===== src/rtl/sigma_delta_decimator.sv =====
// sigma_delta_decimator
//   Recovers signed PCM samples from a 1-bit delta-sigma bitstream using a
//   3rd-order CIC (sinc3) decimator with ratio R = 2**LOG2_R, followed by a
//   scale/saturate stage and a one-cycle valid strobe. The first three
//   decimation ticks after reset only fill the comb delays and do not strobe.
//
// Ports
//   clk_i        : clock, rising edge
//   rst_i        : synchronous active-high reset
//   bit_i        : bitstream sample (1 = +1, 0 = -1)
//   bit_valid_i  : qualifies bit_i; all state frozen while low
//   pcm_o        : decimated signed PCM sample, held between strobes
//   pcm_valid_o  : one-cycle pulse, pcm_o/sat_o updated this cycle
//   sat_o        : this sample was clamped to the PCM range
module sigma_delta_decimator #(
   parameter int BW     = 16,
   parameter int LOG2_R = 5
) (
   input  logic                 clk_i,
   input  logic                 rst_i,
   input  logic                 bit_i,
   input  logic                 bit_valid_i,
   output logic signed [BW-1:0] pcm_o,
   output logic                 pcm_valid_o,
   output logic                 sat_o
);

   // CIC register width: enough to hold R^3 gain plus sign, wraps modulo 2^W
   localparam int W  = 3 * LOG2_R + 2;
   // Extended width for the scale stage so a left shift cannot lose bits
   localparam int WX = W + BW;
   localparam int SH = 3 * LOG2_R - (BW - 1);
   localparam int unsigned SHR = (SH > 0) ? SH : 0;
   localparam int unsigned SHL = (SH < 0) ? -SH : 0;

   logic [W-1:0]      i1, i2, i3;
   logic [W-1:0]      d1, d2, d3;
   logic [LOG2_R-1:0] cnt;
   logic [1:0]        warm;

   logic [W-1:0]         x;
   logic [W-1:0]         i1_nxt, i2_nxt, i3_nxt;
   logic [W-1:0]         c1, c2, c3;
   logic signed [WX-1:0] ext;
   logic signed [WX-1:0] s;
   logic                 tick;
   logic                 clamp;
   logic signed [BW-1:0] pcm_nxt;

   always_comb begin
      x      = bit_i ? W'(1) : '1;
      // Integrators all use the old values of their predecessors
      i1_nxt = i1 + x;
      i2_nxt = i2 + i1;
      i3_nxt = i3 + i2;
      c1     = i3_nxt - d1;
      c2     = c1 - d2;
      c3     = c2 - d3;
      tick   = bit_valid_i && (&cnt);

      ext = {{(WX - W){c3[W-1]}}, c3};
      s   = (ext >>> SHR) <<< SHL;

      // Value fits in BW bits only if all bits from BW-1 upward agree
      clamp = !((&s[WX-1:BW-1]) || !(|s[WX-1:BW-1]));
      if (clamp) begin
         pcm_nxt = s[WX-1] ? {1'b1, {(BW-1){1'b0}}} : {1'b0, {(BW-1){1'b1}}};
      end else begin
         pcm_nxt = s[BW-1:0];
      end
   end

   always_ff @(posedge clk_i) begin
      if (rst_i) begin
         i1          <= '0;
         i2          <= '0;
         i3          <= '0;
         d1          <= '0;
         d2          <= '0;
         d3          <= '0;
         cnt         <= '0;
         warm        <= '0;
         pcm_o       <= '0;
         pcm_valid_o <= 1'b0;
         sat_o       <= 1'b0;
      end else begin
         pcm_valid_o <= 1'b0;
         if (bit_valid_i) begin
            i1  <= i1_nxt;
            i2  <= i2_nxt;
            i3  <= i3_nxt;
            cnt <= cnt + LOG2_R'(1);
            if (tick) begin
               d1 <= i3_nxt;
               d2 <= c1;
               d3 <= c2;
               // Comb delays need three ticks before the output is valid
               if (warm == 2'd3) begin
                  pcm_o       <= pcm_nxt;
                  sat_o       <= clamp;
                  pcm_valid_o <= 1'b1;
               end else begin
                  warm <= warm + 2'd1;
               end
            end
         end
      end
   end

endmodule


===== config.mk =====
export PLATFORM = ihp-sg13g2
export DESIGN_NAME = sigma_delta_decimator
export DESIGN_NICKNAME = d
export VERILOG_FILES = /design/src/rtl/sigma_delta_decimator.sv
export SDC_FILE = /design/constraint.sdc
export NUM_CORES = 1
export LEC_CHECK = 0
export BUFFER_PORTS_ARGS = -buffer_cell sg13g2_buf_2
export CORE_MARGIN = 20
export CORE_UTILIZATION = 55
export CTS_CLUSTER_SIZE = 5
export DETAILED_ROUTE_END_ITERATION = 10
export GPL_TIMING_DRIVEN = 0
export PLACE_DENSITY = 0.75
export SLEW_MARGIN = 0
export SYNTH_ARGS = -nofsm -noshare
export SYNTH_HDL_FRONTEND = slang
export SYNTH_SLANG_ARGS = --single-unit

===== constraint.sdc =====
create_clock -name clk_i -period 4 [get_ports clk_i]
set_input_delay 0.8 -clock clk_i [delete_from_list [all_inputs] [get_ports clk_i]]
set_output_delay 0.8 -clock clk_i [all_outputs]
set_load 0.1 [all_outputs]

===== ihp-sg13g2_excerpts/config.mk =====
# Some lines of ihp-sg13g2/config.mk
# The design's config.mk overrides what is set with ?=.
export DONT_USE_CELLS += \
sg13g2_lgcp_1 \
sg13g2_sighold \
sg13g2_slgcp_1 \
sg13g2_dfrbp_2
export IO_PLACER_V ?= Metal2
export IO_PLACER_H ?= Metal3
export CORE_MARGIN ?= 17.5
export PLACE_DENSITY ?= 0.65
export MIN_ROUTING_LAYER    ?= Metal2
export MAX_ROUTING_LAYER    ?= Metal5

===== ihp-sg13g2_excerpts/tech.lef =====
# Some lines of ihp-sg13g2/lef/sg13g2_tech.lef
LAYER Metal2
  TYPE ROUTING ;
  DIRECTION VERTICAL ;
  PITCH 0.48 ;
  WIDTH 0.20 ;
END Metal2
LAYER Metal3
  TYPE ROUTING ;
  DIRECTION HORIZONTAL ;
  PITCH 0.42 ;
  WIDTH 0.20 ;
END Metal3
LAYER Metal4
  TYPE ROUTING ;
  DIRECTION VERTICAL ;
  PITCH 0.48 ;
  WIDTH 0.20 ;
END Metal4
LAYER Metal5
  TYPE ROUTING ;
  DIRECTION HORIZONTAL ;
  PITCH 0.42 ;
  WIDTH 0.20 ;
END Metal5
# Some lines of ihp-sg13g2/lef/sg13g2_stdcell.lef
SITE CoreSite
  CLASS CORE ;
  SIZE 0.48 BY 3.78 ;
END CoreSite

===== ihp-sg13g2_excerpts/setRC.tcl =====
# Some lines of ihp-sg13g2/setRC.tcl
# kohm/um and pF/um, for estimates until the routed wires are extracted.
set_layer_rc -layer Metal2 -resistance 2.53519E-03 -capacitance 1.69121E-04
set_layer_rc -layer Metal3 -resistance 1.54329E-03 -capacitance 1.82832E-04
set_layer_rc -layer Metal4 -resistance 6.31424E-04 -capacitance 1.66454E-04
set_layer_rc -layer Metal5 -resistance 6.84051E-04 -capacitance 8.57431E-05
set_wire_rc -signal -resistance 2.07259E-03 -capacitance 1.73072E-04
set_wire_rc -clock -resistance 2.48603E-03 -capacitance 1.44812E-04

===== ihp-sg13g2_excerpts/cells.lib =====
/* Excerpt of the cell library that the flow read, with its values unchanged. It holds, for a
   selection of cell families, the type with the most instances after synthesis (run 1). Some cells
   of the worst setup path after synthesis (run 1) are included. Some of that path's arcs have their
   delay table, with only the index points near the path's slews and loads. Where several tables fit
   an arc's edges, the slowest sets its delay; tables that set no delay on this path are left out.
   Other cells, attributes and tables are omitted. */
/* ihp-sg13g2/lib/sg13g2_stdcell_typ_1p20V_25C.lib */
library (sg13g2_stdcell_typ_1p20V_25C) {
  delay_model : table_lookup;
  capacitive_load_unit (1,pf);
  leakage_power_unit : "1pW";
  time_unit : "1ns";
  voltage_unit : "1V";
  nom_temperature : 25;
  nom_voltage : 1.2;
  operating_conditions (sg13g2_stdcell_typ_1p20V_25C) {
    process : 1;
    temperature : 25;
    voltage : 1.2;
  }
  lu_table_template (TIMING_DELAY_7x7ds1) {
    variable_1 : input_net_transition;
    variable_2 : total_output_net_capacitance;
  }
  cell (sg13g2_a22oi_1) {
    area : 10.8486;
    pin (Y) {
      direction : "output";
      function : "!((A1*A2)+(B1*B2))";
      timing () {
        related_pin : "B1";
        timing_sense : negative_unate;
        timing_type : combinational;
        when : "(A1 * !A2)";
        cell_rise (TIMING_DELAY_7x7ds1) {
          index_1 ("0.0186, 0.0966");
          index_2 ("0.001, 0.0234");
          values ( \
            "0.0570122, 0.189285", \
            "0.0875936, 0.225227" \
          );
        }
      }
    }
    pin (A1) {
      direction : "input";
      capacitance : 0.00310361;
      rise_capacitance : 0.00308057;
      fall_capacitance : 0.00312665;
    }
    pin (A2) {
      direction : "input";
      capacitance : 0.00309569;
      rise_capacitance : 0.00314706;
      fall_capacitance : 0.00304433;
    }
    pin (B1) {
      direction : "input";
      capacitance : 0.00303787;
      rise_capacitance : 0.00317505;
      fall_capacitance : 0.0029007;
    }
    pin (B2) {
      direction : "input";
      capacitance : 0.00301539;
      rise_capacitance : 0.00307879;
      fall_capacitance : 0.002952;
    }
  }
  cell (sg13g2_buf_1) {
    area : 7.2576;
    cell_leakage_power : 110.317;
    pin (X) {
      direction : "output";
      function : "A";
    }
    pin (A) {
      direction : "input";
      capacitance : 0.00226339;
      rise_capacitance : 0.00229273;
      fall_capacitance : 0.00223405;
    }
  }
  cell (sg13g2_buf_4) {
    area : 14.5152;
    pin (X) {
      direction : "output";
      function : "A";
      timing () {
        related_pin : "A";
        timing_sense : positive_unate;
        timing_type : combinational;
        cell_fall (TIMING_DELAY_7x7ds1) {
          index_1 ("0.0186, 0.0966");
          index_2 ("0.001, 0.0936");
          values ( \
            "0.0624446, 0.126646", \
            "0.0998451, 0.165055" \
          );
        }
      }
    }
    pin (A) {
      direction : "input";
      capacitance : 0.00370215;
      rise_capacitance : 0.0038592;
      fall_capacitance : 0.00354511;
    }
  }
  cell (sg13g2_nand2_1) {
    area : 7.2576;
    cell_leakage_power : 81.2456;
    pin (Y) {
      direction : "output";
      function : "!(A*B)";
    }
    pin (A) {
      direction : "input";
      capacitance : 0.00288593;
      rise_capacitance : 0.00292764;
      fall_capacitance : 0.00284422;
    }
    pin (B) {
      direction : "input";
      capacitance : 0.00297812;
      rise_capacitance : 0.00309603;
      fall_capacitance : 0.0028602;
    }
  }
  cell (sg13g2_nor2_1) {
    area : 7.2576;
    cell_leakage_power : 82.9235;
    pin (Y) {
      direction : "output";
      function : "!(A+B)";
    }
    pin (A) {
      direction : "input";
      capacitance : 0.00304068;
      rise_capacitance : 0.00301218;
      fall_capacitance : 0.00306918;
    }
    pin (B) {
      direction : "input";
      capacitance : 0.00291906;
      rise_capacitance : 0.00299277;
      fall_capacitance : 0.00284534;
    }
  }
  cell (sg13g2_nor3_2) {
    area : 16.3296;
    pin (Y) {
      direction : "output";
      function : "!(A+B+C)";
      timing () {
        related_pin : "B";
        timing_sense : negative_unate;
        timing_type : combinational;
        cell_rise (TIMING_DELAY_7x7ds1) {
          index_1 ("0.0186, 0.0966");
          index_2 ("0.001, 0.0468");
          values ( \
            "0.0646975, 0.269395", \
            "0.0892436, 0.298488" \
          );
        }
      }
    }
    pin (A) {
      direction : "input";
      capacitance : 0.00575969;
      rise_capacitance : 0.00569391;
      fall_capacitance : 0.00582547;
    }
    pin (B) {
      direction : "input";
      capacitance : 0.0057518;
      rise_capacitance : 0.00575015;
      fall_capacitance : 0.00575344;
    }
    pin (C) {
      direction : "input";
      capacitance : 0.00557185;
      rise_capacitance : 0.00574315;
      fall_capacitance : 0.00540054;
    }
  }
  cell (sg13g2_o21ai_1) {
    area : 9.072;
    pin (Y) {
      direction : "output";
      function : "!((A1+A2)*B1)";
      timing () {
        related_pin : "A2";
        timing_sense : negative_unate;
        timing_type : combinational;
        cell_fall (TIMING_DELAY_7x7ds1) {
          index_1 ("0.0186, 0.0966");
          index_2 ("0.001, 0.0234");
          values ( \
            "0.0393224, 0.133673", \
            "0.0625656, 0.168741" \
          );
        }
      }
    }
    pin (A1) {
      direction : "input";
      capacitance : 0.00337155;
      rise_capacitance : 0.00346418;
      fall_capacitance : 0.00327892;
    }
    pin (A2) {
      direction : "input";
      capacitance : 0.0033406;
      rise_capacitance : 0.00352754;
      fall_capacitance : 0.00315366;
    }
    pin (B1) {
      direction : "input";
      capacitance : 0.00320963;
      rise_capacitance : 0.00329962;
      fall_capacitance : 0.00311964;
    }
  }
}

=== The excerpt's cells in the synthesized netlist (run 1) ===
{| class="wikitable"
|+ Instances and area
! library cell !! number !! area (µm²)
|-
| nor2_1 || 230 || 1669.2
|-
| buf_1 || 173 || 1255.6
|-
| nand2_1 || 145 || 1052.4
|-
| o21ai_1 || 126 || 1143.1
|-
| a22oi_1 || 23 || 249.5
|-
| buf_4 || 15 || 217.7
|-
| nor3_2 || 10 || 163.3
|-
| other types (35) || 1070 || 17245.9
|-
| all cells || 1792 || 22996.7
|}

=== Cell delays on the worst setup path before layout (run 1) ===
OpenSTA, ideal clock, no wires.

* Path type: reg-to-reg
* Launch clock arrival: 0.0000 ns

{| class="wikitable"
|+ Arc by arc
! library cell !! pins !! transitions !! slew at the input (ns) !! output load (pF) !! arc delay (ns) !! arrival at the output (ns)
|-
| dfrbpq_1 || CLK to Q || rise to fall || 0.0000 || 0.0168 || 0.1839 || 0.1839
|-
| buf_16 || A to X || fall to fall || 0.0597 || 0.0257 || 0.0871 || 0.2710
|-
| xnor2_1 || A to Y || fall to fall || 0.0222 || 0.0164 || 0.1394 || 0.4104
|-
| and3_1 || B to X || fall to fall || 0.1136 || 0.0057 || 0.1203 || 0.5307
|-
| nor4_2 || B to Y || fall to rise || 0.0320 || 0.0191 || 0.2196 || 0.7503
|-
| a221oi_1 || A2 to Y || rise to fall || 0.2215 || 0.0026 || 0.1314 || 0.8817
|-
| buf_2 || A to X || fall to fall || 0.0882 || 0.0201 || 0.1196 || 1.0013
|-
| o21ai_1 || A1 to Y || fall to rise || 0.0451 || 0.0027 || 0.0883 || 1.0895
|-
| buf_2 || A to X || rise to rise || 0.0693 || 0.0158 || 0.1033 || 1.1928
|-
| o21ai_1 || A2 to Y || rise to fall || 0.0454 || 0.0036 || 0.0585 || 1.2513
|-
| buf_4 || A to X || fall to fall || 0.0483 || 0.0201 || 0.0900 || 1.3413
|-
| a221oi_1 || A2 to Y || fall to rise || 0.0312 || 0.0039 || 0.1490 || 1.4903
|-
| (+11 left out) || - || - || - || - || - || -
|-
| buf_2 || A to X || rise to rise || 0.0306 || 0.0088 || 0.0738 || 2.7773
|-
| a221oi_1 || A1 to Y || rise to fall || 0.0306 || 0.0050 || 0.0747 || 2.8520
|-
| or4_1 || B to X || fall to fall || 0.0920 || 0.0084 || 0.2351 || 3.0872
|-
| buf_8 || A to X || fall to fall || 0.0594 || 0.0083 || 0.0851 || 3.1722
|-
| a22oi_1 || B1 to Y || fall to rise || 0.0203 || 0.0083 || 0.1007 || 3.2730
|-
| nor3_2 || A to Y || rise to fall || 0.1087 || 0.0084 || 0.0715 || 3.3444
|-
| buf_8 || A to X || fall to fall || 0.0456 || 0.0250 || 0.0844 || 3.4288
|-
| mux2_2 || S to X || fall to rise || 0.0258 || 0.0087 || 0.1438 || 3.5726
|-
| buf_8 || A to X || rise to rise || 0.0403 || 0.0263 || 0.0763 || 3.6489
|-
| buf_16 || A to X || rise to rise || 0.0275 || 0.0291 || 0.0659 || 3.7148
|-
| nand3_1 || A to Y || rise to fall || 0.0217 || 0.0058 || 0.0740 || 3.7887
|-
| nor3_2 || B to Y || fall to rise || 0.0726 || 0.0014 || 0.0835 || 3.8723
|}

* Arrival time: 3.8723 ns
* Required time: 3.8715 ns
* Setup slack: -0.0008 ns

==> flow_summary.json, run 1 <==
{
  "status": "finished, violations left",
  "violations": "fanout limit, setup timing",
  "synth_top_area_cell": "dfrbpq_1",
  "worstSetupStartpointType": "register",
  "drtPass1Iterations": 5,
  "start_util": 0.5627,
  "ys_top_cells_by_area": "dfrbpq_1 (27%), nor2_1 (7.3%), xnor2_1 (7.0%)",
  "postCtsHoldBufs": 0,
  "grt_pass1_wl_um": 77740,
  "grt_max_degree": 17,
  "drc": 0,
  "synthCells": 1792,
  "clkTransAtPathRegs_ns": 0.02,
  "worstSetupEndpointType": "register",
  "setup_slack_ns": -0.5051,
  "rows": 53,
  "die_height_um": 244.5,
  "antenna_found_initial": 0,
  "track_usage": 0.1090,
  "fanout_violations": 1,
  "wl_um": 51190,
  "synth.most_common_cell": "nor2_1",
  "numPortBuffers": 18,
  "max_freq_mhz": 222.0,
  "n_antenna_cell": 0,
  "worst_pin_slew_ns": 0.3871,
  "yosysWarnings": 1,
  "gp_congestion": 0.4641,
  "yosysTopAreaCellShare": 0.2705,
  "dpl.hpwl_um": 36930,
  "final_area_mm2": 0.02802,
  "routedWlPerCell_um": 23.35,
  "grt_overflow": 0,
  "critPathMaxFanout": 8,
  "core_mm2": 0.04087,
  "slew_viol_final": 0,
  "grt_pass1_vias": 12476,
  "worstPathArrival_ns": 4.76,
  "num_tap_cells": 0,
  "critPathBufInv": 18,
  "synth_flop_cell": "dfrbpq_1",
  "placed_area_mm2": 0.02466,
  "syn_to_final_growth_pct": 21.82,
  "dieWidth_um": 244.5,
  "cp.required_ns": 4.25,
  "cts_buffers": 49,
  "syn_area_mm2": 0.02300,
  "crit_top_cell": "buf_2",
  "fin_nets": 2197,
  "yosysSeqAreaShare": 0.2705,
  "crit_family": "buffers and inverters",
  "ys_types": 42,
  "drive_gt1_frac": 0.1245,
  "p_per_area_mw_per_mm2": 154.0,
  "clock_skew_ns": 0.005736,
  "ir_drop_mv": 2.614,
  "ant_nets": 0,
  "syn_avg_cell_area_um2": 12.83,
  "drv_cap": 0,
  "leakagePower_nw": 1001,
  "vias": 13457,
  "drt-initial-drc-count": 954,
  "die_area_mm2": 0.05977,
  "max_slew_margin": 0.8456,
  "finalPower_mw": 4.315,
  "ios": 22,
  "root_buffer": "buf_8",
  "rsz0062_at_grt": "true",
  "post-route-util": 0.6855,
  "cts_tree": "done",
  "wirelength_metal2_um": 27040,
  "clock_latency_ns": 0.37,
  "setup_viol": 19,
  "cts_sinks": 127,
  "metal4_wirelength_um": 5009,
  "clk_path_buf_depth": 3,
  "synth_seq_cells": 127,
  "via_per_inst": 6.139,
  "cpPeakStageDelay_ns": 0.25,
  "wl_metal3_um": 19030,
  "min_period_over_period": 1.126,
  "finalHoldViolCount": 0,
  "synth_common_cells": "nor2_1 (230), buf_1 (173), nand2_1 (145)",
  "min_path_type": "reg2reg",
  "htree_levels": 5,
  "critical_path_class": "reg2reg",
  "top_layer_used": "Metal5",
  "critPathSlowestCell": "mux2_2",
  "period_needed_ns": 4.505
}
timing repair:
item,in CTS,in global routing
endpoints found under the setup margin,21,21
pin swaps,40,102
setup buffers,79,95
endpoints found under the hold margin,0,0
resized for setup,42,112
worst min-delay path: cells and delay by family (launching register included):
kind               cells  cell delay, ns
DFF                    1            0.18
AOI/OAI and AO/OA      1            0.05
and+or+nand+nor        1            0.05
registers in the layout, summed over array words and instances (netlist names):
signal and flops:
i1 17, i2 17, i3 17, d2 17
cnt 5, pcm_o 16, warm 2, pcm_valid_o 1
d1 17, sat_o 1, d3 17
final timing paths:
| path | cells after the start | from | slack (ns) | end |
|---|---|---|---|---|
| worst min-delay path | 2 | d3[16] | 0.31 | d3[16] |
| worst min register to register | 2 | d3[16] | 0.31 | d3[16] |
| worst max register to register | 39 | i2[0] | -0.51 | pcm_o[5] |
| worst max-delay path | 39 | i2[0] | -0.51 | pcm_o[5] |
through the flow:
step / cells / setup slack [ns] / hold WS [ns] / setup TNS, ns
after CTS: 2142 / -0.5976 / 0.3115 / -10.34
final: 2192 / -0.5051 / 0.3137 / -8.068
after detailed placement: 2016 / -1.417 / 0.3047 / -24.38
after global placement: 1936 / -0.5192 / 0.2967 / -8.297
after floorplan: 1918 / 0.003356 / 0.2814 / 0
after global routing: 2192 / -0.8214 / 0.3294 / -13.82
layer usage:
metal,vias up,track usage
Metal1,6810,-
Metal2,5991,0.2913
Metal3,639,0.1473
Metal4,17,0.01443
Metal5,-,0
cell type report:
type                       instances  area (um2)
clock inverter                     1       5.443
tie                              127       921.7
timing repair buffer             246        2426
fill                            2025       12850
buffer                           237        2709
sequential                       127        6227
multi-input combinational       1356       13950
clock buffer                      49        1504
inverter                          49       270.3
logic make-up (layout without fill, tap and decap cells):
family / count (synthesis) / count (layout) / share of synthesized area
multiplexers: 29 / 29 / 0.02312
AND/OR/NAND/NOR: 820 / 820 / 0.3199
flip-flops: 127 / 127 / 0.2705
AO/OA/AOI/OAI: 340 / 340 / 0.1502
buffers and inverters: 308 / 582 / 0.1306
other: 1 / 127 / 0.0003156
XOR/XNOR: 167 / 167 / 0.1054
where the power goes:
part	internal, mW	total, mW	switching (mW)
Combinational	0.372	0.814	0.442
Sequential	1.79	1.80	0.0125
Clock	1.18	1.70	0.516
cells in the final DEF, fill, tap and decap left out, types with 9 or more instances in the layout:
cell,n
a21o_1,26
a21oi_1,111
a21oi_2,13
a221oi_1,41
a22oi_1,23
and2_1,36
and3_1,20
and4_1,16
buf_1,333
buf_16,37
buf_2,78
buf_4,15
buf_8,68
dfrbpq_1,124
inv_1,48
mux2_1,25
nand2_1,142
nand2b_1,24
nand3_1,80
nand3b_1,11
nand4_1,40
nor2_1,224
nor2_2,10
nor2b_1,17
nor3_1,61
nor3_2,19
nor4_1,27
o21ai_1,126
or2_1,44
or3_1,16
or4_1,9
tiehi,127
xnor2_1,111
xor2_1,56
(Power assumes the default switching activity.)
==> inputs of run 2 (changes only) <==
--- a/config.mk
+++ b/config.mk
@@ -7,11 +7,12 @@
 export LEC_CHECK = 0
 export BUFFER_PORTS_ARGS = -buffer_cell sg13g2_buf_2
 export CORE_MARGIN = 20
-export CORE_UTILIZATION = 55
+export CORE_UTILIZATION = 50
 export CTS_CLUSTER_SIZE = 5
 export DETAILED_ROUTE_END_ITERATION = 10
 export GPL_TIMING_DRIVEN = 0
-export PLACE_DENSITY = 0.75
+export PLACE_DENSITY = 0.69
+export RECOVER_POWER = 25
 export SLEW_MARGIN = 0
 export SYNTH_ARGS = -nofsm -noshare
 export SYNTH_HDL_FRONTEND = slang
==> flow_summary.json, run 2 (synthesis gave the netlist of run 1 again) <==
{
  "max_slew_margin": 0.8295,
  "numPortBuffers": 18,
  "clock_latency_ns": 0.37,
  "crit_top_cell": "buf_1",
  "min_path_type": "reg2reg",
  "tns_ns": -4.443,
  "violations": "fanout limit, setup timing",
  "grt_overflow": 0,
  "final_area_mm2": 0.02834,
  "n_antenna_cell": 0,
  "rows": 56,
  "grt_pass1_vias": 12956,
  "dpl.cell_count": 2016,
  "period_needed_ns": 4.325,
  "seqCellArea_mm2": 0.006229,
  "dpl.hpwl_um": 36930,
  "p_per_area_mw_per_mm2": 151.2,
  "clkTransAtPathRegs_ns": 0.02,
  "drive_gt1_frac": 0.1211,
  "gp_congestion": 0.4739,
  "cp.required_ns": 4.25,
  "ios": 22,
  "finalPower_mw": 4.285,
  "finalNonFillerCells": 2254,
  "syn_to_final_growth_pct": 23.22,
  "antenna_found_initial": 0,
  "grt_max_degree": 17,
  "wl_um": 51180,
  "fillers": 2445,
  "worstSetupStartpointType": "register",
  "cts_tree": "done",
  "setup_viol": 17,
  "leakagePower_nw": 1237,
  "finalHoldViolCount": 0,
  "min_path_cells": 2,
  "max_freq_mhz": 231.2,
  "status": "finished, violations left",
  "worstSetupEndpointType": "register",
  "cpPeakStageDelay_ns": 0.24,
  "slew_viol_final": 0,
  "die_area_mm2": 0.06475,
  "drv_cap": 0,
  "track_usage": 0.1026,
  "rr_worst_depth": 39,
  "num_tap_cells": 0,
  "core_mm2": 0.04532,
  "worstPathArrival_ns": 4.57,
  "multi_input_area_mm2": 0.01396,
  "fin_nets": 2259,
  "clock_skew_ns": 0.006556,
  "placed_area_mm2": 0.02466,
  "postCtsHoldBufs": 0,
  "drc": 0,
  "clk_path_buf_depth": 3,
  "layout_common_cells": "buf_1 (404), nor2_1 (219), nand2_1 (141), tiehi (127), o21ai_1 (126)",
  "dieWidth_um": 254.5,
  "htree_levels": 5,
  "via_per_inst": 6.078,
  "rsz0062_at_grt": "true",
  "ant_nets": 0,
  "critical_path_class": "reg2reg",
  "drt-initial-drc-count": 968,
  "start_util": 0.5075,
  "cts_sinks": 127,
  "worst_pin_slew_ns": 0.4275,
  "drtPass1Iterations": 5,
  "min_period_over_period": 1.081,
  "setup_slack_ns": -0.3246,
  "routedWlPerCell_um": 22.71,
  "die_height_um": 254.5,
  "ir_drop_mv": 2.432,
  "layout_commonest_cell": "buf_1",
  "fanout_violations": 1,
  "vias": 13699,
  "critPathSlowestCell": "a221oi_1",
  "root_buffer": "buf_8",
  "critPathMaxFanout": 6,
  "post-route-util": 0.6253,
  "cts_buffers": 49,
  "grt_pass1_wl_um": 80760
}
## run 2: worst max-delay path: cells and delay by family (launching register included)
kind / cells / cell delay [ns]
buf+inv: 19 / 1.69
compound gates: 9 / 1.11
simple gates: 8 / 0.67
mux: 2 / 0.35
flops: 1 / 0.19
xor+xnor: 1 / 0.18
## run 2: area by class of cell
class | count | area share
timing repair buffer | 323 | 0.1054
sequential | 127 | 0.2198
clock buffer | 49 | 0.05308
inverter | 49 | 0.009540
buffer | 222 | 0.08669
tie | 127 | 0.03253
clock inverter | 1 | 0.0001921
multi-input combinational | 1356 | 0.4928
## run 2: timing repair
action / 4_1_cts / 5_1_grt
pin swaps: 140 / 93
gates resized for setup: 137 / 36
endpoints found under the setup margin: 21 / 19
setup buffers: 205 / 56
## run 2: final timing paths
kind | end | slack (ns) | start
worst max-delay path | pcm_o[11] | -0.32 | i2[0]
worst min-delay path | d3[16] | 0.31 | d3[16]
worst max register to register | pcm_o[11] | -0.32 | i2[0]
worst min register to register | d3[16] | 0.31 | d3[16]
## run 2: report_power, final
| part | switching, mW | total, mW | internal (mW) |
|---|---|---|---|
| Sequential | 0.0113 | 1.80 | 1.79 |
| Combinational | 0.435 | 0.796 | 0.361 |
| Clock | 0.505 | 1.69 | 1.18 |
| Total | 0.952 | 4.29 | 3.33 |
## run 2: per-stage QoR
step	hold slack (ns)	setup slack [ns]
final	0.3080	-0.3246
after global placement	0.2959	-0.5319
after CTS	0.3084	-0.1346
after detailed placement	0.3032	-1.452
after floorplan	0.2814	0.003356
after global routing	0.3310	-0.6465
## run 2: metal layers
| metal | share of wire | vias up | track usage | wire length, um |
|---|---|---|---|---|
| Metal5 | 0.0011 | - | 0 | 56 |
| Metal2 | 0.53 | 6161 | 0.2729 | 27160 |
| Metal1 | - | 6933 | - | - |
| Metal4 | 0.085 | 6 | 0.01220 | 4345 |
| Metal3 | 0.38 | 599 | 0.1412 | 19620 |
==> inputs of run 3 (changes only) <==
--- a/config.mk
+++ b/config.mk
@@ -11,8 +11,8 @@
 export CTS_CLUSTER_SIZE = 5
 export DETAILED_ROUTE_END_ITERATION = 10
 export GPL_TIMING_DRIVEN = 0
+export MAX_ROUTING_LAYER = Metal4
 export PLACE_DENSITY = 0.69
-export RECOVER_POWER = 25
 export SLEW_MARGIN = 0
 export SYNTH_ARGS = -nofsm -noshare
 export SYNTH_HDL_FRONTEND = slang
==> flow_summary.json, run 3 (synthesis gave the netlist of run 1 again) <==
{
  "min_path_type": "reg2reg",
  "track_usage": 0.1422,
  "layout_commonest_cell": "buf_1",
  "cpPeakStageDelay_ns": 0.25,
  "ios": 22,
  "min_path_cells": 2,
  "wl_um": 51290,
  "ant_nets": 0,
  "r2r_start": "i2[1]",
  "final_area_mm2": 0.02833,
  "finalHoldViolCount": 0,
  "place_ws_ns": -1.452,
  "max_slew_margin": 0.8764,
  "worstPathArrival_ns": 4.53,
  "tns_ns": -4.307,
  "worst_pin_slew_ns": 0.3099,
  "fin_nets": 2255,
  "htree_levels": 5,
  "max_freq_mhz": 233.1,
  "grt_max_degree": 17,
  "setup_slack_ns": -0.2908,
  "critPathMaxFanout": 8,
  "rsz0062_at_grt": "true",
  "core_mm2": 0.04532,
  "clock_latency_ns": 0.37,
  "cts_buffers": 49,
  "holdPathEnd": "d3[16]",
  "die_area_mm2": 0.06475,
  "violations": "fanout limit, setup timing",
  "wl_metal3_um": 19570,
  "drt-initial-drc-count": 917,
  "placed_area_mm2": 0.02466,
  "start_util": 0.5075,
  "p_per_area_mw_per_mm2": 151.5,
  "cts_sinks": 127,
  "worstSetupStartpointType": "register",
  "antenna_found_initial": 0,
  "grt_overflow": 0,
  "postCtsHoldBufs": 0,
  "numPortBuffers": 18,
  "cp.required_ns": 4.24,
  "die_height_um": 254.5,
  "period_needed_ns": 4.291,
  "worstSetupEndpointType": "register",
  "syn_to_final_growth_pct": 23.17,
  "grt_pass1_wl_um": 80910,
  "clock_skew_ns": 0.007627,
  "num_tap_cells": 0,
  "routedWlPerCell_um": 22.80,
  "dieWidth_um": 254.5,
  "rows": 56,
  "layout_common_cells": "buf_1 (385), nor2_1 (216), nand2_1 (141), tiehi (127), o21ai_1 (126)",
  "via_per_inst": 6.084,
  "wirelength_metal2_um": 27580,
  "drive_gt1_frac": 0.1307,
  "grt_pass1_vias": 13043,
  "drtPass1Iterations": 5,
  "setup_viol": 17,
  "metal4_wirelength_um": 4141,
  "cts_tree": "done",
  "rr_worst_depth": 29,
  "critical_path_class": "reg2reg",
  "vias": 13689,
  "crit_top_cell": "buf_1",
  "r2r-end": "pcm_o[6]",
  "slew_viol_final": 0,
  "n_antenna_cell": 0,
  "gp_congestion": 0.5819,
  "drv_cap": 0,
  "fanout_violations": 1,
  "hold_start": "d3[16]",
  "rrSetupSlack_ns": -0.29,
  "min_period_over_period": 1.073,
  "clkTransAtPathRegs_ns": 0.02,
  "dpl.hpwl_um": 36930,
  "root_buffer": "buf_8",
  "leakagePower_nw": 1239,
  "critPathSlowestCell": "xnor2_1",
  "finalPower_mw": 4.292,
  "status": "finished, violations left",
  "clk_path_buf_depth": 3,
  "drc": 0,
  "ir_drop_mv": 3.707
}
==> run 3: cell types whose count changed in the layout (fill, tap and decap cells not counted), moves of 2 or more <==
cell      before  now
buf_1        404  385
buf_2         71   88
nor2_1       219  216
nor2_2        15   18
buf_8         69   67
dfrbpq_1     123  121
dfrbpq_2       4    6
==> run 3: area by class of cell <==
| cell class | instances | area [um2] |
|---|---|---|
| flip-flops and latches | 127 | 6232 |
| clock buffers | 49 | 1504 |
| clock inverters | 1 | 5.443 |
| inverters | 49 | 270.3 |
| multi-input cells | 1356 | 13980 |
| repair buffers | 324 | 2999 |
| tie cells | 127 | 921.7 |
| plain buffers | 217 | 2413 |
| fillers | 2445 | 16990 |
==> run 3: power breakdown <==
part | internal (mW) | switching [mW]
clock | 1.18 | 0.510
sequential | 1.79 | 0.0153
combinational | 0.360 | 0.433
total | 3.33 | 0.958
==> run 3: worst max path at each step <==
stage,startpoint,endpoint
global route,i2[1],pcm_o[10]
floorplan,i2[1],pcm_o[2]
global placement,i2[1],pcm_o[10]
finish,i2[1],pcm_o[6]
CTS,i2[0],pcm_o[10]
detailed placement,i2[0],pcm_o[15]
==> run 3: repair_timing <==
| action | in CTS | in global routing |
|---|---|---|
| cloned | 0 | 0 |
| hold endpoints to repair | 0 | 0 |
| setup endpoints to repair | 21 | 19 |
| pin swaps | 140 | 102 |
| setup buffers | 205 | 61 |
| gates resized for setup | 137 | 39 |
==> run 3: per-stage QoR <==
step | std cells | utilization | hold WS, ns
2_1_floorplan | 1918 | - | 0.2814
3_3_place_gp | 1936 | 0.5313 | 0.2959
3_5_place_dp | 2016 | 0.5441 | 0.3032
4_1_cts | 2224 | 0.6170 | 0.3084
5_1_grt | 2250 | 0.6251 | 0.3310
6_report | 2250 | 0.6251 | 0.3078
==> run 3: worst max-delay path: cells and delay by family, from the launching register on <==
kind	cells	cell delay, ns
AND/OR/NAND/NOR	9	1.18
XOR/XNOR	3	0.57
buffers and inverters	8	0.83
flip-flops	1	0.21
AO/OA/AOI/OAI	9	1.38
==> run 3: layer usage <==
layer,global-route usage,vias up,share of wire
Metal1,-,6926,-
Metal2,0.2730,6174,0.54
Metal3,0.1410,589,0.38
Metal4,0.01294,0,0.081
Metal5,-,-,0
